This design was run with a modified .lib file in place of the original IHP SG13G2 PDK's. Gate delays, capacitances and power were changed (see the excerpt below), so these are not the results of the original IHP SG13G2. The PDK's .lef, .gds and wire RC files are unchanged.

## config.mk

```make
export PLATFORM = ihp-sg13g2
export DESIGN_NAME = execute_sequencer
export DESIGN_NICKNAME = d
export VERILOG_FILES = /design/src/rtl/exec_seq_pkg.sv /design/src/rtl/execute_sequencer_wait_counter.sv /design/src/rtl/execute_sequencer.sv
export SDC_FILE = /design/constraint.sdc
export NUM_CORES = 1
export LEC_CHECK = 0
export BUFFER_PORTS_ARGS = -buffer_cell sg13g2_buf_2
export CORE_MARGIN = 25
export CORE_UTILIZATION = 55
export DETAILED_ROUTE_END_ITERATION = 7
export GPL_TIMING_DRIVEN = 0
export LIB_FILES = /design/modified/sg13g2_stdcell_typ_1p20V_25C.lib
export PLACE_DENSITY_LB_ADDON = 0.12
export SLEW_MARGIN = 20
export SYNTH_ARGS = -nofsm -noshare
export SYNTH_HDL_FRONTEND = slang
export SYNTH_SLANG_ARGS = --single-unit
export TNS_END_PERCENT = 10
```

## constraint.sdc

```tcl
create_clock -name clk -period 11.95 [get_ports clk]
set_input_delay 2.39 -clock clk [delete_from_list [all_inputs] [get_ports clk]]
set_output_delay 2.39 -clock clk [all_outputs]
set_load 0.005 [all_outputs]
```

## src/rtl/exec_seq_pkg.sv

```systemverilog
`default_nettype none
// ============================================================================
// Module      : exec_seq_pkg
// Description : Shared types and constants for the execute sequencer.
//               - state encoding of the sequencer FSM
//               - execute class encoding driven by decode on in_class
//               - ECALL opcode / instruction constants used by decode when
//                 it forms in_class
// Revision    : 1.0 - initial release
// ============================================================================
package exec_seq_pkg;

  typedef enum logic [1:0] {
    ST_IDLE = 2'd0,
    ST_EXEC = 2'd1,
    ST_WAIT = 2'd2,
    ST_HOLD = 2'd3
  } seq_state_t;

  typedef enum logic [1:0] {
    CLS_ALU    = 2'd0,
    CLS_ECALL  = 2'd1,
    CLS_MULDIV = 2'd2,
    CLS_RSVD   = 2'd3
  } exec_class_t;

  // RISC-V SYSTEM major opcode and the full ECALL encoding.
  localparam logic [6:0]  c_OPC_SYSTEM = 7'b111_0011;
  localparam logic [31:0] c_INSN_ECALL = 32'h0000_0073;

  // Reserved class code runs as a single-cycle ALU operation.
  function automatic exec_class_t norm_class(input logic [1:0] raw);
    return (raw == 2'd3) ? CLS_ALU : exec_class_t'(raw);
  endfunction

  // Decode-side helper: recognise ECALL from a raw 32-bit instruction.
  function automatic logic is_ecall(input logic [31:0] insn);
    return (insn[6:0] == c_OPC_SYSTEM) && (insn == c_INSN_ECALL);
  endfunction

endpackage
`default_nettype wire

```

## src/rtl/execute_sequencer_wait_counter.sv

```systemverilog
`default_nettype none
// ============================================================================
// Module      : seq_wait_counter
// Description : Loadable up-counter used while the sequencer sits in WAIT.
//               Flags when the count equals the multi-cycle terminal value
//               and when it equals the ECALL timeout value.
// Ports       : clk, reset      - clock, async active-high reset
//               i_clear         - force count to zero (new instruction)
//               i_load          - load i_load_value
//               i_load_value    - value to load
//               i_inc           - increment by one
//               o_at_term       - count == TERM
//               o_at_timeout    - count == TIMEOUT
// Revision    : 1.0 - initial release
// ============================================================================
module seq_wait_counter #(
  parameter int WIDTH   = 8,
  parameter int TERM    = 7,
  parameter int TIMEOUT = 255
) (
  input  logic             clk,
  input  logic             reset,
  input  logic             i_clear,
  input  logic             i_load,
  input  logic [WIDTH-1:0] i_load_value,
  input  logic             i_inc,
  output logic             o_at_term,
  output logic             o_at_timeout
);

  logic [WIDTH-1:0] r_count;

  always_ff @(posedge clk or posedge reset) begin
    if (reset) begin
      r_count <= '0;
    end else if (i_clear) begin
      r_count <= '0;
    end else if (i_load) begin
      r_count <= i_load_value;
    end else if (i_inc) begin
      r_count <= r_count + WIDTH'(1);
    end
  end

  assign o_at_term    = (r_count == WIDTH'(TERM));
  assign o_at_timeout = (r_count == WIDTH'(TIMEOUT));

endmodule
`default_nettype wire

```

## src/rtl/execute_sequencer.sv

```systemverilog
`default_nettype none
// ============================================================================
// Module      : execute_sequencer
// Description : Controller in front of the execute stage. Accepts one decoded
//               instruction at a time, enables the execute unit for a
//               class-dependent number of cycles, latches the result and
//               branch outcome and offers them to the memory stage. A taken
//               jump raises a one-cycle redirect/flush pulse, during which
//               new input is refused.
// Ports       : clk, reset                 - clock, async active-high reset
//               in_valid/in_ready          - decode handshake
//               in_pc, in_class            - incoming instruction
//               exec_enable, exec_done     - execute unit control/completion
//               alu_result, jump_taken,
//               jump_target                - execute results (sampled at
//                                            completion)
//               out_valid/out_ready        - memory-stage handshake
//               out_pc, out_result,
//               out_jump                   - latched results
//               redirect_valid/redirect_pc - fetch redirect pulse
//               ecall_timeout              - sticky ECALL timeout flag
//               busy_cycles                - cycles spent in EXEC/WAIT
// Revision    : 1.0 - initial release
// ============================================================================
module execute_sequencer
  import exec_seq_pkg::*;
#(
  parameter int XLEN          = 64,
  parameter int MULDIV_CYCLES = 8,
  parameter int ECALL_TIMEOUT = 255,
  parameter int CNT_W         = 32
) (
  input  logic             clk,
  input  logic             reset,
  input  logic             in_valid,
  output logic             in_ready,
  input  logic [XLEN-1:0]  in_pc,
  input  logic [1:0]       in_class,
  output logic             exec_enable,
  input  logic             exec_done,
  input  logic [XLEN-1:0]  alu_result,
  input  logic             jump_taken,
  input  logic [XLEN-1:0]  jump_target,
  output logic             out_valid,
  input  logic             out_ready,
  output logic [XLEN-1:0]  out_pc,
  output logic [XLEN-1:0]  out_result,
  output logic             out_jump,
  output logic             redirect_valid,
  output logic [XLEN-1:0]  redirect_pc,
  output logic             ecall_timeout,
  output logic [CNT_W-1:0] busy_cycles
);

  localparam int c_WAIT_MAX = (ECALL_TIMEOUT > MULDIV_CYCLES) ? ECALL_TIMEOUT : MULDIV_CYCLES;
  localparam int c_WAIT_W   = $clog2(c_WAIT_MAX + 1);

  seq_state_t       r_state;
  seq_state_t       w_next_state;
  exec_class_t      r_cls;
  logic [XLEN-1:0]  r_pc;
  logic [XLEN-1:0]  r_out_pc;
  logic [XLEN-1:0]  r_out_result;
  logic [XLEN-1:0]  r_redirect_pc;
  logic             r_out_jump;
  logic             r_first_hold;
  logic             r_ecall_timeout;
  logic [CNT_W-1:0] r_busy;

  logic w_in_ready;
  logic w_redirect;
  logic w_accept;
  logic w_done_normal;
  logic w_force_tmo;
  logic w_complete;
  logic w_cnt_term;
  logic w_cnt_tmo;

  // The counter holds the number of execute cycles already spent: EXEC
  // loads 1, each WAIT cycle adds one.
  seq_wait_counter #(
    .WIDTH   (c_WAIT_W),
    .TERM    (MULDIV_CYCLES - 1),
    .TIMEOUT (ECALL_TIMEOUT)
  ) u_wait_counter (
    .clk          (clk),
    .reset        (reset),
    .i_clear      (w_accept),
    .i_load       (r_state == ST_EXEC),
    .i_load_value (c_WAIT_W'(1)),
    .i_inc        (r_state == ST_WAIT),
    .o_at_term    (w_cnt_term),
    .o_at_timeout (w_cnt_tmo)
  );

  assign w_accept = in_valid & w_in_ready;

  // Completion decode. exec_done only matters for ECALL; a done that lands
  // on the timeout cycle still counts as a normal completion.
  always_comb begin
    w_done_normal = 1'b0;
    w_force_tmo   = 1'b0;
    case (r_state)
      ST_EXEC: begin
        case (r_cls)
          CLS_ECALL:  w_done_normal = exec_done;
          CLS_MULDIV: w_done_normal = 1'b0;
          default:    w_done_normal = 1'b1;
        endcase
      end
      ST_WAIT: begin
        case (r_cls)
          CLS_ECALL: begin
            w_done_normal = exec_done;
            w_force_tmo   = ~exec_done & w_cnt_tmo;
          end
          CLS_MULDIV: w_done_normal = w_cnt_term;
          default:    w_done_normal = 1'b1;
        endcase
      end
      default: begin
        w_done_normal = 1'b0;
        w_force_tmo   = 1'b0;
      end
    endcase
  end

  assign w_complete = w_done_normal | w_force_tmo;

  // State register.
  always_ff @(posedge clk or posedge reset) begin
    if (reset) begin
      r_state <= ST_IDLE;
    end else begin
      r_state <= w_next_state;
    end
  end

  // Next-state logic.
  always_comb begin
    w_next_state = r_state;
    case (r_state)
      ST_IDLE: if (w_accept) w_next_state = ST_EXEC;
      ST_EXEC: w_next_state = w_complete ? ST_HOLD : ST_WAIT;
      ST_WAIT: if (w_complete) w_next_state = ST_HOLD;
      ST_HOLD: begin
        if (out_ready) begin
          w_next_state = w_accept ? ST_EXEC : ST_IDLE;
        end
      end
      default: w_next_state = ST_IDLE;
    endcase
  end

  // Output decode. The redirect pulse lives only in the first HOLD cycle
  // and blocks acceptance so the wrong-path instruction is dropped.
  always_comb begin
    exec_enable = 1'b0;
    out_valid   = 1'b0;
    w_redirect  = 1'b0;
    w_in_ready  = 1'b0;
    case (r_state)
      ST_IDLE: w_in_ready = 1'b1;
      ST_EXEC,
      ST_WAIT: exec_enable = 1'b1;
      ST_HOLD: begin
        out_valid  = 1'b1;
        w_redirect = r_first_hold & r_out_jump;
        w_in_ready = out_ready & ~(r_first_hold & r_out_jump);
      end
      default: begin
        exec_enable = 1'b0;
        out_valid   = 1'b0;
      end
    endcase
  end

  // Instruction, result and statistics registers.
  always_ff @(posedge clk or posedge reset) begin
    if (reset) begin
      r_pc            <= '0;
      r_cls           <= CLS_ALU;
      r_out_pc        <= '0;
      r_out_result    <= '0;
      r_out_jump      <= 1'b0;
      r_redirect_pc   <= '0;
      r_first_hold    <= 1'b0;
      r_ecall_timeout <= 1'b0;
      r_busy          <= '0;
    end else begin
      if (w_accept) begin
        r_pc  <= in_pc;
        r_cls <= norm_class(in_class);
      end
      if (w_complete) begin
        r_out_pc      <= r_pc;
        r_out_result  <= w_force_tmo ? '0 : alu_result;
        r_out_jump    <= ~w_force_tmo & jump_taken;
        r_redirect_pc <= w_force_tmo ? '0 : jump_target;
        r_first_hold  <= 1'b1;
      end else if (r_state == ST_HOLD) begin
        r_first_hold  <= 1'b0;
      end
      if (w_force_tmo) begin
        r_ecall_timeout <= 1'b1;
      end
      if (exec_enable) begin
        r_busy <= r_busy + CNT_W'(1);
      end
    end
  end

  assign in_ready       = w_in_ready;
  assign redirect_valid = w_redirect;
  assign out_pc         = r_out_pc;
  assign out_result     = r_out_result;
  assign out_jump       = r_out_jump;
  assign redirect_pc    = r_redirect_pc;
  assign ecall_timeout  = r_ecall_timeout;
  assign busy_cycles    = r_busy;

endmodule
`default_nettype wire
```

## ihp-sg13g2_excerpts/config.mk

```make
# From ihp-sg13g2/config.mk (excerpt)
# The design's config.mk overrides what is set with ?=.
export DONT_USE_CELLS += \
sg13g2_lgcp_1 \
sg13g2_sighold \
sg13g2_slgcp_1 \
sg13g2_dfrbp_2
export IO_PLACER_V ?= Metal2
export IO_PLACER_H ?= Metal3
export MIN_ROUTING_LAYER    ?= Metal2
export MAX_ROUTING_LAYER    ?= Metal5
```

## ihp-sg13g2_excerpts/tech.lef

```lef
# From ihp-sg13g2/lef/sg13g2_tech.lef (excerpt)
LAYER Metal2
  TYPE ROUTING ;
  DIRECTION VERTICAL ;
  PITCH 0.48 ;
  WIDTH 0.20 ;
END Metal2
LAYER Metal3
  TYPE ROUTING ;
  DIRECTION HORIZONTAL ;
  PITCH 0.42 ;
  WIDTH 0.20 ;
END Metal3
LAYER Metal4
  TYPE ROUTING ;
  DIRECTION VERTICAL ;
  PITCH 0.48 ;
  WIDTH 0.20 ;
END Metal4
LAYER Metal5
  TYPE ROUTING ;
  DIRECTION HORIZONTAL ;
  PITCH 0.42 ;
  WIDTH 0.20 ;
END Metal5
# From ihp-sg13g2/lef/sg13g2_stdcell.lef (excerpt)
SITE CoreSite
  CLASS CORE ;
  SIZE 0.48 BY 3.78 ;
END CoreSite
```

## ihp-sg13g2_excerpts/setRC.tcl

```tcl
# From ihp-sg13g2/setRC.tcl (excerpt)
# kohm/um and pF/um, for estimates until the routed wires are extracted.
set_layer_rc -layer Metal2 -resistance 2.53519E-03 -capacitance 1.69121E-04
set_layer_rc -layer Metal3 -resistance 1.54329E-03 -capacitance 1.82832E-04
set_layer_rc -layer Metal4 -resistance 6.31424E-04 -capacitance 1.66454E-04
set_layer_rc -layer Metal5 -resistance 6.84051E-04 -capacitance 8.57431E-05
set_wire_rc -signal -resistance 2.07259E-03 -capacitance 1.73072E-04
set_wire_rc -clock -resistance 2.48603E-03 -capacitance 1.44812E-04
```

## ihp-sg13g2_excerpts/modified/cells.lib

```liberty
/* modified .lib (not the original values) */
/* An excerpt, not the whole library; the values are the modified ones that the flow read. Cells:
   for some kinds of gate, the type with the most total area after synthesis (run 1). Some cells of
   the worst setup path after layout (run 1) are included. Delay tables are given for some arcs of
   that path, cut to the rows and columns near its slews and loads. Further tables are examples,
   with their first few index points only. Everything else is left out. */
/* /design/modified/sg13g2_stdcell_typ_1p20V_25C.lib (modified) */
library (sg13g2_stdcell_typ_1p20V_25C) {
  delay_model : table_lookup;
  capacitive_load_unit (1,pf);
  leakage_power_unit : "1pW";
  time_unit : "1ns";
  voltage_unit : "1V";
  nom_voltage : 1.2;
  power_lut_template (POWER_7x7ds1) {
    variable_1 : input_transition_time;
    variable_2 : total_output_net_capacitance;
  }
  lu_table_template (TIMING_DELAY_7x7ds1) {
    variable_1 : input_net_transition;
    variable_2 : total_output_net_capacitance;
  }
  power_lut_template (passive_POWER_7x1ds1) {
    variable_1 : input_transition_time;
  }
  cell (sg13g2_a21oi_1) {
    area : 9.072;
    cell_leakage_power : 124.78;
    pin (Y) {
      direction : "output";
      function : "!((A1*A2)+B1)";
      timing () {
        related_pin : "A1";
        timing_sense : negative_unate;
        timing_type : combinational;
        cell_rise (TIMING_DELAY_7x7ds1) {
          index_1 ("0.0186, 0.0966, 0.174");
          index_2 ("0.001, 0.0234, 0.039");
          values ( \
            "0.0483175, 0.184064, 0.276798", \
            "0.0748272, 0.217497, 0.310668", \
            "0.0893387, 0.245606, 0.339962" \
          );
        }
      }
    }
    pin (A1) {
      direction : "input";
      capacitance : 0.00328517;
      rise_capacitance : 0.00325465;
      fall_capacitance : 0.00331569;
    }
    pin (A2) {
      direction : "input";
      capacitance : 0.00332394;
      rise_capacitance : 0.00337444;
      fall_capacitance : 0.00327344;
    }
    pin (B1) {
      direction : "input";
      capacitance : 0.00313734;
      rise_capacitance : 0.00321419;
      fall_capacitance : 0.00306049;
    }
  }
  cell (sg13g2_and2_1) {
    area : 9.072;
    cell_leakage_power : 180.269;
    pin (X) {
      direction : "output";
      function : "(A*B)";
      timing () {
        related_pin : "A";
        timing_sense : positive_unate;
        timing_type : combinational;
        cell_rise (TIMING_DELAY_7x7ds1) {
          index_1 ("0.0186, 0.0966");
          index_2 ("0.001, 0.0234, 0.039");
          values ( \
            "0.0689494, 0.140485, 0.185936", \
            "0.102427, 0.174975, 0.220347" \
          );
        }
      }
      internal_power () {
        related_pin : "B";
        rise_power (POWER_7x7ds1) {
          index_1 ("0.0186, 0.0966");
          index_2 ("0.001, 0.0234, 0.039");
          values ( \
            "0.0068338, 0.00718577, 0.00718783", \
            "0.0066182, 0.00693328, 0.00701752" \
          );
        }
      }
    }
    pin (A) {
      direction : "input";
      capacitance : 0.00226288;
      rise_capacitance : 0.00226449;
      fall_capacitance : 0.00226126;
    }
    pin (B) {
      direction : "input";
      capacitance : 0.00225715;
      rise_capacitance : 0.00230465;
      fall_capacitance : 0.00220964;
    }
  }
  cell (sg13g2_buf_16) {
    area : 45.36;
    cell_leakage_power : 1260.7;
    pin (X) {
      direction : "output";
      function : "A";
    }
    pin (A) {
      direction : "input";
      capacitance : 0.0150039;
      rise_capacitance : 0.0152555;
      fall_capacitance : 0.0147523;
    }
  }
  cell (sg13g2_buf_2) {
    area : 9.072;
    pin (X) {
      direction : "output";
      function : "A";
      timing () {
        related_pin : "A";
        timing_sense : positive_unate;
        timing_type : combinational;
        cell_rise (TIMING_DELAY_7x7ds1) {
          index_1 ("0.0186, 0.0966, 0.174, 0.3294");
          index_2 ("0.001, 0.0468");
          values ( \
            "0.0784956, 0.176683", \
            "0.130912, 0.230612", \
            "0.164826, 0.266601", \
            "0.213909, 0.321604" \
          );
        }
      }
    }
    pin (A) {
      direction : "input";
      capacitance : 0.00230495;
      rise_capacitance : 0.00234344;
      fall_capacitance : 0.00226646;
    }
  }
  cell (sg13g2_dfrbpq_1) {
    area : 48.9888;
    cell_leakage_power : 541.147;
    pin (Q) {
      direction : "output";
      function : "IQ";
      timing () {
        related_pin : "CLK";
        timing_sense : non_unate;
        timing_type : rising_edge;
        cell_rise (TIMING_DELAY_7x7ds1) {
          index_1 ("0.0186, 0.0966, 0.174");
          index_2 ("0.001, 0.0234, 0.039");
          values ( \
            "0.132865, 0.188323, 0.225141", \
            "0.164801, 0.220747, 0.257664", \
            "0.186619, 0.242462, 0.27937" \
          );
        }
      }
    }
    pin (CLK) {
      direction : "input";
      capacitance : 0.0034898;
      rise_capacitance : 0.00374138;
      fall_capacitance : 0.00319628;
      internal_power () {
        rise_power (passive_POWER_7x1ds1) {
          index_1 ("0.0186, 0.0966");
          values ( \
            "0.0145818, 0.0140719" \
          );
        }
      }
    }
    pin (D) {
      direction : "input";
      capacitance : 0.00178872;
      rise_capacitance : 0.00177601;
      fall_capacitance : 0.00180145;
    }
    pin (RESET_B) {
      direction : "input";
      capacitance : 0.00640919;
      rise_capacitance : 0.0064217;
      fall_capacitance : 0.00639876;
    }
    ff (IQ,IQN) {
      clear : "RESET_B'";
      clocked_on : "CLK";
      next_state : "D";
    }
  }
  cell (sg13g2_inv_1) {
    area : 5.4432;
    cell_leakage_power : 50.4026;
    pin (Y) {
      direction : "output";
      function : "!(A)";
      timing () {
        related_pin : "A";
        timing_sense : negative_unate;
        timing_type : combinational;
        cell_rise (TIMING_DELAY_7x7ds1) {
          index_1 ("0.0186, 0.0966");
          index_2 ("0.001, 0.0234, 0.039");
          values ( \
            "0.0152179, 0.0628237, 0.0948214", \
            "0.0294767, 0.0942605, 0.127533" \
          );
        }
      }
    }
    pin (A) {
      direction : "input";
      capacitance : 0.00332624;
      rise_capacitance : 0.00338627;
      fall_capacitance : 0.00326622;
    }
  }
  cell (sg13g2_mux2_1) {
    area : 18.144;
    cell_leakage_power : 229.095;
    pin (X) {
      direction : "output";
      function : "(!S*A0)+(S*A1)";
      timing () {
        related_pin : "A0";
        timing_sense : positive_unate;
        timing_type : combinational;
        cell_rise (TIMING_DELAY_7x7ds1) {
          index_1 ("0.0186, 0.0966");
          index_2 ("0.001, 0.0234");
          values ( \
            "0.102647, 0.1944", \
            "0.148788, 0.240974" \
          );
        }
      }
      internal_power () {
        related_pin : "S";
        rise_power (POWER_7x7ds1) {
          index_1 ("0.0186, 0.0966, 0.174");
          index_2 ("0.001, 0.0234, 0.039");
          values ( \
            "0.00916754, 0.00955194, 0.00957972", \
            "0.00907528, 0.0094402, 0.00949918", \
            "0.00904377, 0.00933718, 0.00939939" \
          );
        }
      }
    }
    pin (A0) {
      direction : "input";
      capacitance : 0.00250249;
      rise_capacitance : 0.00254071;
      fall_capacitance : 0.00246427;
    }
    pin (A1) {
      direction : "input";
      capacitance : 0.00259615;
      rise_capacitance : 0.00263421;
      fall_capacitance : 0.00255809;
    }
    pin (S) {
      direction : "input";
      capacitance : 0.00454528;
      rise_capacitance : 0.00458693;
      fall_capacitance : 0.00450363;
    }
  }
  cell (sg13g2_nand2_1) {
    area : 7.2576;
    cell_leakage_power : 88.5577;
    pin (Y) {
      direction : "output";
      function : "!(A*B)";
    }
    pin (A) {
      direction : "input";
      capacitance : 0.00352083;
      rise_capacitance : 0.00357172;
      fall_capacitance : 0.00346995;
    }
    pin (B) {
      direction : "input";
      capacitance : 0.00363331;
      rise_capacitance : 0.00377716;
      fall_capacitance : 0.00348944;
    }
  }
  cell (sg13g2_nand3_1) {
    area : 9.072;
    pin (Y) {
      direction : "output";
      function : "!(A*B*C)";
      timing () {
        related_pin : "C";
        timing_sense : negative_unate;
        timing_type : combinational;
        cell_fall (TIMING_DELAY_7x7ds1) {
          index_1 ("0.0186, 0.0966, 0.174");
          index_2 ("0.001, 0.0234");
          values ( \
            "0.0691528, 0.232941", \
            "0.1003, 0.270753", \
            "0.120866, 0.302721" \
          );
        }
      }
    }
    pin (A) {
      direction : "input";
      capacitance : 0.00351332;
      rise_capacitance : 0.0035572;
      fall_capacitance : 0.00346944;
    }
    pin (B) {
      direction : "input";
      capacitance : 0.00367158;
      rise_capacitance : 0.00380019;
      fall_capacitance : 0.00354297;
    }
    pin (C) {
      direction : "input";
      capacitance : 0.00363459;
      rise_capacitance : 0.00378231;
      fall_capacitance : 0.00348687;
    }
  }
  cell (sg13g2_nor2_1) {
    area : 7.2576;
    cell_leakage_power : 121.068;
    pin (Y) {
      direction : "output";
      function : "!(A+B)";
      timing () {
        related_pin : "A";
        timing_sense : negative_unate;
        timing_type : combinational;
        cell_rise (TIMING_DELAY_7x7ds1) {
          index_1 ("0.0186, 0.0966");
          index_2 ("0.001, 0.0234");
          values ( \
            "0.0373336, 0.153896", \
            "0.0583934, 0.181596" \
          );
        }
      }
    }
    pin (A) {
      direction : "input";
      capacitance : 0.00325353;
      rise_capacitance : 0.00322303;
      fall_capacitance : 0.00328402;
    }
    pin (B) {
      direction : "input";
      capacitance : 0.00312339;
      rise_capacitance : 0.00320226;
      fall_capacitance : 0.00304451;
    }
  }
  cell (sg13g2_o21ai_1) {
    area : 9.072;
    cell_leakage_power : 196.292;
    pin (Y) {
      direction : "output";
      function : "!((A1+A2)*B1)";
      timing () {
        related_pin : "A2";
        timing_sense : negative_unate;
        timing_type : combinational;
        cell_rise (TIMING_DELAY_7x7ds1) {
          index_1 ("0.0186, 0.0966, 0.174, 0.3294");
          index_2 ("0.001, 0.0234, 0.039");
          values ( \
            "0.0766138, 0.283437, 0.424094", \
            "0.115146, 0.33011, 0.471228", \
            "0.14219, 0.375701, 0.517394", \
            "0.181207, 0.460455, 0.610497" \
          );
        }
      }
    }
    pin (A1) {
      direction : "input";
      capacitance : 0.00330412;
      rise_capacitance : 0.0033949;
      fall_capacitance : 0.00321334;
    }
    pin (A2) {
      direction : "input";
      capacitance : 0.00327379;
      rise_capacitance : 0.00345699;
      fall_capacitance : 0.00309059;
    }
    pin (B1) {
      direction : "input";
      capacitance : 0.00314544;
      rise_capacitance : 0.00323363;
      fall_capacitance : 0.00305725;
    }
  }
  cell (sg13g2_or4_1) {
    area : 14.5152;
    cell_leakage_power : 105.493;
    pin (X) {
      direction : "output";
      function : "(A+B+C+D)";
      timing () {
        related_pin : "A";
        timing_sense : positive_unate;
        timing_type : combinational;
        cell_rise (TIMING_DELAY_7x7ds1) {
          index_1 ("0.0186, 0.0966, 0.174");
          index_2 ("0.001, 0.0234, 0.039");
          values ( \
            "0.0857885, 0.174233, 0.230348", \
            "0.1405, 0.22875, 0.284884", \
            "0.178307, 0.268125, 0.324054" \
          );
        }
      }
    }
    pin (A) {
      direction : "input";
      capacitance : 0.00243258;
      rise_capacitance : 0.00244496;
      fall_capacitance : 0.0024202;
    }
    pin (B) {
      direction : "input";
      capacitance : 0.00234732;
      rise_capacitance : 0.00238032;
      fall_capacitance : 0.00231434;
    }
    pin (C) {
      direction : "input";
      capacitance : 0.00231653;
      rise_capacitance : 0.00236445;
      fall_capacitance : 0.00226861;
    }
    pin (D) {
      direction : "input";
      capacitance : 0.00223935;
      rise_capacitance : 0.00233738;
      fall_capacitance : 0.00214133;
    }
  }
  cell (sg13g2_xnor2_1) {
    area : 14.5152;
    cell_leakage_power : 309.68;
    pin (Y) {
      direction : "output";
      function : "!(A^B)";
      timing () {
        related_pin : "A";
        timing_sense : non_unate;
        timing_type : combinational;
        cell_rise (TIMING_DELAY_7x7ds1) {
          index_1 ("0.0186, 0.0966");
          index_2 ("0.001, 0.0234, 0.039");
          values ( \
            "0.0440608, 0.150996, 0.223841", \
            "0.0663696, 0.177052, 0.250192" \
          );
        }
      }
    }
    pin (A) {
      direction : "input";
      capacitance : 0.00500339;
      rise_capacitance : 0.00503293;
      fall_capacitance : 0.00497385;
    }
    pin (B) {
      direction : "input";
      capacitance : 0.0045286;
      rise_capacitance : 0.00454755;
      fall_capacitance : 0.00450964;
    }
  }
}
```

# results with the modified .lib
-- Word-level counts from Yosys, hierarchy flattened
Cells that the tools add are included.
- input port bits: 200
- output and inout port bits: 230
- register bits after elaboration: 303
- word-level logic and storage cells: 61
- reductions and logical operators: 5
- equality and inequality tests: 11
- add/subtract/negate cells: 2
- bitwise operators: 9
- multiplexer cells: 23
- operator list (operator ; number):
    64-bit 2-to-1 mux ; 2
    32-bit by 1-bit adder with 32-bit output, second input constant ; 1
    8-bit 2-to-1 mux ; 3
    1-bit 2-to-1 mux ; 9
    8-bit by 1-bit adder with 8-bit output, second input constant ; 1
    2-bit equality test, second input constant ; 4
    8-bit by 3-bit equality test with 1-bit output, second input constant ; 1
    8-bit equality test, second input constant ; 1
    2-bit 2-to-1 mux ; 4
    1-bit case mux with 2 select lines ; 4
    2-bit case mux with 4 select lines ; 1
    2-bit inequality test, second input constant ; 3
    1-bit bitwise AND ; 5
    2-bit by 1-bit equality test with 1-bit output, second input constant ; 2
    1-bit inverter ; 3
    3-bit AND reduction ; 1
    3-bit nonzero test ; 1
    2-bit zero test ; 1
    2-bit nonzero test ; 1
    2-bit OR reduction ; 1
    1-bit OR ; 1

-- Longest topological paths before layout
Gate-level depths: netlist (run 1).
- depth in word-level cells: 8
- depth in mapped cells: 9
- mapped depth without buffers: 6

-- Cells and area by module
Synthesis (run 1) repeated with hierarchy kept, for this count alone.
- cell total of the unflattened synthesis: 919
- area total of the unflattened synthesis: 23788.6 um2
- by module, submodules not included (module ; times used ; area an instance (um2) ; cells an instance ; sequential area each (um2)):
    execute_sequencer ; 1 ; 22904.9 ; 863 ; 14451.7
    seq_wait_counter ; 1 ; 883.6 ; 56 ; 391.9

-- Worst setup path before layout (run 1)
No wires, ideal clock.
- path type: input port to output port
- start point: input port out_ready
- end point: output port in_ready
- arrival time: 2.691 ns
- path slack: 6.869 ns
- required time: 9.560 ns
- stages: 2
- buffers on the path: 0
- cells stage by stage: nand3_1 o21ai_1
- word-level cells in the longest chain between the ends: 2
- RTL lines (item ; line ; RTL):
    from (decl) ; execute_sequencer.sv:45 ; input logic out_ready,
    1-bit bitwise AND ; execute_sequencer.sv:169 ; w_in_ready = out_ready & ~(r_first_hold & r_out_jump);
    1-bit case mux with 2 select lines ; execute_sequencer.sv:162 ; case (r_state)
    to (decl) ; execute_sequencer.sv:36 ; output logic in_ready,
No other way between the ends.

-- Final worst setup path (run 1)
Same ends and word-level chain as after synthesis.

-- Use of the excerpt's cells after synthesis (run 1)
- instances and area (cell type ; number ; area (um2)):
    dfrbpq_1 ; 303 ; 14843.6
    mux2_1 ; 257 ; 4663.0
    and2_1 ; 137 ; 1242.9
    xnor2_1 ; 29 ; 420.9
    buf_16 ; 9 ; 408.2
    nand2_1 ; 26 ; 188.7
    o21ai_1 ; 12 ; 108.9
    nor2_1 ; 14 ; 101.6
    nand3_1 ; 11 ; 99.8
    inv_1 ; 12 ; 65.3
    buf_2 ; 5 ; 45.4
    a21oi_1 ; 3 ; 27.2
    or4_1 ; 1 ; 14.5
    types not in the excerpt (19) ; 93 ; 1190.2
    total ; 912 ; 23420.2

-- Cell delays on the worst setup path of the routed design (run 1)
Extracted parasitics: loads include the wires, and delays are computed at the effective capacitance, not at the whole load.
- path type: input port to output port
- input arrival: 2.3900 ns
- arcs (cell type ; pins ; transitions ; input wire delay (ns) ; input transition (ns) ; fanout ; load capacitance (pF) ; cell delay (ns)):
    buf_2 ; A -> X ; rise -> rise ; 0.0003 ; 0.0005 ; 2 ; 0.0088 ; 0.0829
    nand3_1 ; C -> Y ; rise -> fall ; 0.0001 ; 0.0396 ; 2 ; 0.0069 ; 0.1208
    o21ai_1 ; A2 -> Y ; fall -> rise ; 0.0000 ; 0.1064 ; 3 ; 0.0124 ; 0.2287
    buf_2 ; A -> X ; rise -> rise ; 0.0001 ; 0.2074 ; 1 ; 0.0210 ; 0.2202
- arrival time: 3.0438 ns
- required time: 9.5600 ns
- path slack: 6.5162 ns

# results with the modified .lib
==> impl_metrics.csv, run 1 <==
group,metric,value,unit
grt,grt_pass1_vias,9533,
floorplan,dieArea,65720,sq um
setup_path,r2r-end,"r_pc[20]$_DFFE_PP0P_",
timing,grt_setup_unrepaired,"false",
run_status,outcome,"completed",
clocking,cts_buffers,47,
clocking,post-cts-setup-buffers,0,
clocking,cts_max_path_buffers,3,
clocking,clock_sinks,303,
setup_path,critical_path_class,"in -> out",
power,pwr_density_cell,171.9,nW/um^2
worst_hold_path,hold_path_end,"busy_cycles[8]$_DFFE_PP0P_",
place,numPortBuffers,429,
routing,routed-wl-metal4,809,microns
timing,tns,0,ns
grt,grt.total_usage,0.1021,
place,gp_congestion,0.6090,
clocking,post_cts_resize_count,0,
routing,wirelength,52.51,mm
routing,wl_per_cell,35.29,microns
cells_and_area,layout_common_cells,"buf_2 (434), dfrbpq_1 (303), mux2_1 (257)",
synth,synth_top_area_share,0.6338,
grt,antenna_found_initial,0,
clocking,clk_latency,0.45,ns
clocking,cts_tree,"built",
synth,synth_nets,1112,
setup_path,critPathLaunchType,"input pin",
synth,synth_cell_type_count,32,
synth,synth_seq_cells,303,
floorplan,die_w,256.4,microns
cells_and_area,fin_cells,1488,
floorplan,die_h,256.4,microns
clocking,cts-root-buf,"buf_8",
setup_path,r2r_slack,9.31,ns
floorplan,pin_count,430,
clocking,cts-htree-levels,3,
cells_and_area,drive_gt1_frac,0.3495,
setup_path,r2r_start,"r_state[0]$_DFFE_PP0P_",
worst_hold_path,whs_path_depth,1,
setup_path,end_kind,"primary output",
grt,grt_max_degree,9,
routing,drtIter0Drc,415,
cells_and_area,final_core_util,0.7168,
worst_hold_path,hp-class,"reg -> reg",
cells_and_area,diodes,0,
timing,worst_pin_slew,0.4175,ns
timing,relSlewSlack,0.8335,
timing,max_freq,184.0,MHz
timing,hold_violations,0,
cells_and_area,fill_cells,1736,
grt,grt.overflow.total,0,
routing,drc_errors,0,
setup_path,ff2ff_path_depth,12,
job,drv_cap,0,
routing,wl_metal2,26.45,mm
timing,finalSetupViolCount,0,
place,dp_cells,1438,
synth,ys_seq_area_frac,0.6338,
synth,avgSynthCellArea,25.68,sq um
setup_path,cp_max_fo,3,
power,p_leak,1323,nW
floorplan,tap_cells,0,
floorplan,initial_core_util,0.5585,
cells_and_area,fin_nets,1687,
setup_path,cp_data_required_time,9.56,ns
floorplan,design.core.area,41930,sq um
floorplan,rows,54,
synth,postSynthCellCount,912,
worst_hold_path,hp-start,"busy_cycles[8]$_DFFE_PP0P_",
routing,dr_wl_metal3,25.25,mm
synth,synthFlopType,"dfrbpq_1",
synth,yosysWarnings,1,
synth,syn_area,23420,sq um
routing,viasPerCell,5.720,
timing,fin_crit_sh,0.4547,
setup_path,cp_data_arrival_time,3.04,ns
synth,synth_area_leaders,"dfrbpq_1 (63%), mux2_1 (20%), and2_1 (5.3%)",
routing,vias,8511,
routing,drt-pass1-iter-count,4,
grt,grt_first_pass_wirelength,74.76,mm
timing,maxSlewViolCount,0,
clocking,ctsHoldBuffers,0,
clocking,cts.reportedPaths.clkPinSlew,0.04,ns
timing,period_minus_slack,5.434,ns
synth,yosys.area.top_type,"dfrbpq_1",
place,hpwlAfterDp,43.13,mm
timing,fin_skew,0.01133,ns
routing,antenna_left,0,
timing,drv_fanout,0,
power,ir_drop,2003,uV
cells_and_area,syn2layout_area_growth,28.34,%
cells_and_area,mostFrequentLayoutCell,"buf_2",
power by group:
group / switching, mW / internal [mW]
Clock: 0.301 / 0.492
Sequential: 0.145 / 2.69
Combinational: 0.553 / 0.985
metrics by stage:
stage	power (mW)	hold slack (ns)	setup slack [ns]	cell area, sq um
2_1_floorplan	3.911	0.2184	4.735	23420
3_3_place_gp	4.372	0.2274	3.244	27310
3_5_place_dp	4.408	0.2254	6.523	28020
4_1_cts	5.192	0.2384	6.517	30060
5_1_grt	5.361	0.2493	6.440	30060
6_report	5.168	0.2394	6.516	30060
final cells by class:
type	instances	area, sq um	area share
clock buffer	50	2041	0.06791
inverter	12	65.32	0.002173
timing repair buffer	526	4596	0.1529
multi-input combinational	538	7432	0.2473
sequential	303	14840	0.4938
buffer	59	1080	0.03592
critical path, stage by stage:
cell	delay, ns
buf_2	0.08
nand3_1	0.12
o21ai_1	0.23
buf_2	0.22
sequential cells by signal, summed over array words and instances, names as in the netlist:
name	cells
ecall_timeout	1
r_state	2
out_jump	1
out_result	64
r_first_hold	1
r_pc	64
redirect_pc	64
u_wait_counter.r_count	8
out_pc	64
busy_cycles	32
r_cls	2
worst max path at each step:
| stage | startpoint | to | cells after the start |
|---|---|---|---|
| after global routing | out_ready | in_ready | 4 |
| final | out_ready | in_ready | 4 |
| after floorplan | reset | busy_cycles[0]$_DFFE_PP0P_ | 1 |
| after detailed placement | out_ready | in_ready | 4 |
| after CTS | out_ready | in_ready | 4 |
| after global placement | reset | out_result[55]$_DFFE_PP0P_ | 2 |
cells by family after synthesis:
family,synth area share
flip-flops,0.6338
buffers and inverters,0.04888
XOR/XNOR,0.02355
AO/OA/AOI/OAI,0.007899
AND/OR/NAND/NOR,0.08677
multiplexers,0.1991
cell usage after synthesis (2+ instances only):
cell type / n
nor2_1: 14
nand3b_1: 2
nor4_1: 2
buf_8: 13
nor2b_1: 2
a21oi_1: 3
a22oi_1: 2
inv_1: 12
nand2_1: 26
buf_4: 12
and4_1: 3
xor2_1: 9
nand3_1: 11
dfrbpq_1: 303
and2_1: 137
and3_1: 3
nand2b_1: 3
nand4_1: 9
nor3_1: 7
buf_16: 9
mux2_1: 257
xnor2_1: 29
buf_2: 5
buf_1: 20
o21ai_1: 12
per-layer routing:
metal   global-route usage  vias up  part of all wire
Metal5                   0        -           0.00013
Metal4                   0        2             0.015
Metal3              0.1768       94              0.48
Metal2              0.2374     3920              0.50
Metal1                   -     4495                 -
Note: power is estimated with default switching activity, not from simulation.
==> run 2: changes to the inputs <==
CORE_UTILIZATION = 52   (was 55)
clock period = 5.2 ns   (was 11.95 ns; I/O delays follow)
# results with the modified .lib
==> run 2 against run 1 <==
Largest power group unchanged. Setup slack worse by 4.2 ns. Utilization is 3.4 points lower. Clock-buffer cell count stayed put. Combinational power increased by 130%. Power grew 130%. Sequential power grew 130%. Die area increased by 4.6%. Final cell count unchanged. Via count grew 0.52%. Critical path depth is 6 higher. Final area hardly changed. Non-clock buffer count unchanged.
==> impl_metrics.csv, run 2 (synthesized netlist as in run 1, its figures left out) <==
group,metric,value,unit
clocking,cts_max_path_buffers,3,
timing,whs,0.2295,ns
clocking,clock_sinks,303,
run_status,outcome,"completed",
timing,finalSetupViolCount,0,
floorplan,rows,55,
power,pwr-share-comb,0.297,
timing,fin_skew,0.01573,ns
floorplan,design.core.area,44010,sq um
cells_and_area,fin_nets,1687,
setup_path,crit_path_top_delay_cell,"buf_1",
job,drv_cap,0,
cells_and_area,drive_gt1_frac,0.3501,
setup_path,cp_data_required_time,5.53,ns
place,dpl_cell_area,28020,sq um
power,p_leak,1502,nW
timing,fin_crit_sh,0.5508,
setup_path,critical_path_class,"in -> reg",
setup_path,critPathMaxStageDelay,0.38,ns
clocking,cts_tree,"built",
cells_and_area,fill_cells,1944,
power,p_sw,2.291,mW
grt,grt_pass1_vias,9489,
setup_path,cp_data_arrival_time,3.20,ns
clocking,clk_latency,0.44,ns
clocking,cts-root-buf,"buf_8",
place,numPortBuffers,429,
power,p_sw_frac,0.1930,
floorplan,initial_core_util,0.5322,
clocking,cts_buffers,47,
cells_and_area,layout_common_cells,"buf_2 (434), dfrbpq_1 (303), mux2_1 (257)",
cells_and_area,seq_area,14840,sq um
routing,drc_errors,0,
grt,antenna_found_initial,0,
power,p_seq_frac,0.550,
clocking,ctsHoldBuffers,0,
floorplan,pin_count,430,
worst_hold_path,hp-class,"reg -> reg",
setup_path,cp_max_fo,8,
place,gp_congestion,0.6021,
timing,maxSlewViolCount,0,
routing,drtIter0Drc,347,
grt,grt.overflow.total,0,
floorplan,die_h,262.2,microns
timing,hold_violations,0,
cells_and_area,mostFrequentLayoutCell,"buf_2",
floorplan,dieArea,68760,sq um
routing,antenna_left,0,
grt,grt_first_pass_wirelength,76.23,mm
timing,period_minus_slack,2.864,ns
clocking,cts.reportedPaths.clkPinSlew,0.04,ns
timing,max_freq,349.1,MHz
routing,viasPerCell,5.749,
timing,grt_setup_unrepaired,"false",
timing,relSlewSlack,0.8163,
routing,drt-pass1-iter-count,5,
power,p_int,9.577,mW
timing,tns,0,ns
routing,wl_per_cell,35.95,microns
clocking,cts-htree-levels,3,
setup_path,path_cells,"buf_2 > nand3_1 > o21ai_1 > and2_1 > buf_2 > buf_8 > buf_1 > buf_8 > buf_1 > mux2_1",
grt,grt_max_degree,9,
cells_and_area,fin_area,30060,sq um
place,pre_cts_slack,1.832,ns
grt,grt.total_usage,0.09924,
setup_path,end_kind,"flip-flop",
clocking,post-cts-setup-buffers,0,
cells_and_area,syn2layout_area_growth,28.35,%
power,p_clk_frac,0.154,
routing,vias,8555,
timing,drv_fanout,0,
clocking,post_cts_resize_count,0,
cells_and_area,diodes,0,
cells_and_area,multi_input_area,7432,sq um
routing,wirelength,53.49,mm
floorplan,tap_cells,0,
timing,worst_pin_slew,0.4607,ns
power,ir_drop,5355,uV
floorplan,die_w,262.2,microns
place,hpwlAfterDp,43.51,mm
setup_path,critPathLaunchType,"input pin",
timing,setup_ws,2.336,ns
power,pwr_density_cell,394.9,nW/um^2
==> run 2: cell count changes in the layout (fill, tap and decap cells not counted) <==
cell / delta
inv_1: -1
inv_2: +1
==> run 2: through the flow <==
stage               power (mW)  instances  utilization
finish                   11.87       1488       0.6830
global placement         9.998       1341       0.6207
floorplan                8.939        912            -
detailed placement       10.14       1438       0.6367
CTS                      11.94       1488       0.6830
global route             12.33       1488       0.6830
==> run 2: power by group through the flow <==
stage	combinational, mW	sequential [mW]	clock [mW]
after floorplan	2.40	6.54	0
after global placement	3.40	6.59	0
after detailed placement	3.58	6.56	0
after CTS	3.57	6.53	1.84
after global routing	3.80	6.61	1.93
final	3.52	6.52	1.82
==> run 2: final timing paths <==
| kind | startpoint | end | slack, ns | cells past startpoint |
|---|---|---|---|---|
| worst max-delay path | out_ready | r_pc[33]$_DFFE_PP0P_ | 2.34 | 10 |
| worst min-delay path | busy_cycles[31]$_DFFE_PP0P_ | busy_cycles[31]$_DFFE_PP0P_ | 0.23 | 1 |
| worst max register to register | r_state[0]$_DFFE_PP0P_ | r_pc[33]$_DFFE_PP0P_ | 2.46 | 12 |
| worst min register to register | busy_cycles[31]$_DFFE_PP0P_ | busy_cycles[31]$_DFFE_PP0P_ | 0.23 | 1 |
| max in group asynchronous | reset | out_result[31]$_DFFE_PP0P_ | 2.64 | 6 |
| min in group asynchronous | reset | u_wait_counter.r_count[0]$_DFFE_PP0P_ | 1.20 | 3 |
==> run 2: worst max-delay path, delay by kind of cell <==
kind	cells	cell delay [ns]
compound gates	1	0.23
buf+inv	6	1.34
mux	1	0.32
simple gates	2	0.27
==> run 2: area by class of cell <==
| class | instances | area share |
|---|---|---|
| buffer | 59 | 0.03591 |
| clock buffer | 50 | 0.06791 |
| inverter | 12 | 0.002233 |
| multi-input combinational | 538 | 0.2472 |
| sequential | 303 | 0.4938 |
| timing repair buffer | 526 | 0.1529 |
==> run 2: per-layer routing <==
layer,up-vias,track usage,wire (microns)
Metal1,4503,-,-
Metal2,3981,0.2337,27760
Metal5,-,0,0
Metal3,71,0.1688,25310
Metal4,0,0.0006889,420
==> run 3: changes to the inputs <==
CORE_UTILIZATION = 47   (was 52)
clock period = 2.6 ns   (was 5.2 ns; I/O delays follow)
# results with the modified .lib
==> run 3 against run 2 <==
Final area barely moved. Via count fell by 0.89%. Final cell count barely moved. First-iteration DRC count rose by 4.0%. Clock-buffer cell count did not move. Utilization fell by 6.7 points. Sequential cell count did not move. Clock power rose by 100%. Power rose by 100%. Combinational power rose by 100%. Global-route usage fell by 0.73 points. Sequential share of layout area barely moved. Highest routed layer unchanged.
==> impl_metrics.csv, run 3 (synthesized netlist as in run 1, its figures left out) <==
group,metric,value,unit
clocking,cts-htree-levels,3,
setup_path,cp_max_fo,8,
routing,vias,8479,
timing,setup_ws,0.1932,ns
timing,hold_violations,0,
run_status,outcome,"completed",
timing,maxSlewViolCount,0,
routing,viasPerCell,5.702,
timing,relSlewSlack,0.8391,
cells_and_area,final_core_util,0.6157,
floorplan,tap_cells,0,
clocking,cts.reportedPaths.clkPinSlew,0.04,ns
setup_path,cp.depth,12,
grt,grt.overflow.total,0,
place,pre_cts_slack,-0.2371,ns
place,dpl_cell_area,28010,sq um
power,ir_drop,14480,uV
floorplan,dieArea,74650,sq um
job,drv_cap,0,
clocking,cts_buffers,47,
timing,tns,0,ns
setup_path,path_cells,"buf_2 > buf_4 > buf_1 > or2_1 > o21ai_1 > and2_1 > buf_2 > buf_8 > buf_2 > buf_8 > buf_2 > mux2_1",
floorplan,pin_count,430,
timing,max_freq,415.5,MHz
timing,grt_setup_unrepaired,"false",
worst_hold_path,hold_path_end,"busy_cycles[31]$_DFFE_PP0P_",
clocking,cts_tree,"built",
timing,period_minus_slack,2.407,ns
power,pwr_density_cell,789.9,nW/um^2
grt,grt.total_usage,0.09194,
floorplan,initial_core_util,0.4796,
cells_and_area,syn2layout_area_growth,28.38,%
routing,wirelength,53.90,mm
place,gp_congestion,0.6081,
setup_path,r2r_start,"r_state[0]$_DFFE_PP0P_",
routing,antenna_left,0,
routing,dr_wl_metal3,25.91,mm
cells_and_area,layout_common_cells,"buf_2 (440), dfrbpq_1 (303), mux2_1 (257)",
floorplan,design.core.area,48830,sq um
clocking,post-cts-setup-buffers,0,
cells_and_area,fin_cells,1487,
floorplan,die_w,273.2,microns
clocking,clock_sinks,303,
setup_path,r2r-end,"r_pc[17]$_DFFE_PP0P_",
routing,drc_errors,0,
grt,grt_first_pass_wirelength,76.18,mm
worst_hold_path,hp-class,"reg -> reg",
timing,finalSetupViolCount,0,
setup_path,crit_family,"buffers and inverters",
setup_path,critPathLaunchType,"flip-flop",
setup_path,critPathBufInv,8,
setup_path,r2r_slack,0.19,ns
setup_path,critPathMaxStageDelay,0.28,ns
floorplan,die_h,273.2,microns
place,hpwlAfterDp,44.05,mm
worst_hold_path,whs_path_depth,1,
cells_and_area,drive_gt1_frac,0.3544,
clocking,cts_max_path_buffers,3,
timing,fin_crit_sh,0.9257,
routing,drt-pass1-iter-count,4,
worst_hold_path,hp-start,"busy_cycles[31]$_DFFE_PP0P_",
setup_path,cp_data_arrival_time,2.74,ns
routing,wl_metal2,27.40,mm
clocking,ctsHoldBuffers,0,
timing,worst_pin_slew,0.4034,ns
place,numPortBuffers,429,
routing,wl_per_cell,36.25,microns
setup_path,path_common_cell,"buf_2",
floorplan,rows,58,
setup_path,critical_path_class,"reg -> reg",
timing,drv_fanout,0,
cells_and_area,fin_area,30070,sq um
grt,antenna_found_initial,0,
cells_and_area,fin_nets,1686,
routing,routed-wl-metal4,592,microns
cells_and_area,mostFrequentLayoutCell,"buf_2",
cells_and_area,diodes,0,
clocking,cts-root-buf,"buf_8",
routing,drtIter0Drc,361,
place,dp_cells,1437,
setup_path,end_kind,"flip-flop",
setup_path,cp_data_required_time,2.94,ns
setup_path,crit_path_top_delay_cell,"mux2_1",
grt,grt_max_degree,9,
timing,whs,0.2416,ns
power,total_power,23.75,mW
setup_path,ff2ff_path_depth,12,
clocking,clk_latency,0.44,ns
grt,grt_pass1_vias,9624,
power,p_leak,1945,nW
timing,fin_skew,0.009546,ns
-- run 3: metal layers --
metal   track usage  vias up  share of wire
Metal1            -     4501              -
Metal2       0.2109     3932           0.51
Metal3       0.1613       46           0.48
Metal4            0        0          0.011
Metal5            0        -              0
-- run 3: timing repair --
action | 4_1_cts | 5_1_grt
gates resized for setup | 2 | 4
setup endpoints to repair | 28 | 26
endpoints found under the hold margin | 0 | 0
-- run 3: worst max path at each step --
stage	startpoint	endpoint	slack, ns
finish	r_state[0]$_DFFE_PP0P_	r_pc[17]$_DFFE_PP0P_	0.19
global route	r_state[0]$_DFFE_PP0P_	r_pc[18]$_DFFE_PP0P_	0.01
CTS	r_state[0]$_DFFE_PP0P_	r_pc[18]$_DFFE_PP0P_	0.007
detailed placement	out_ready	r_pc[18]$_DFFE_PP0P_	-0.24
global placement	reset	out_pc[22]$_DFFE_PP0P_	0.02
floorplan	reset	busy_cycles[0]$_DFFE_PP0P_	0.70
-- run 3: area by class of cell --
class	count	area [sq um]
Buffer	59	1080
Clock buffer	50	2041
Fill cell	2384	18760
Inverter	12	70.76
Multi-Input combinational cell	538	7432
Sequential cell	303	14840
Timing Repair Buffer	525	4600
-- run 3: power breakdown --
group          switching, mW  internal, mW
clock                   1.40          2.26
combinational           2.53          4.52
sequential             0.665          12.4
total                   4.60          19.2
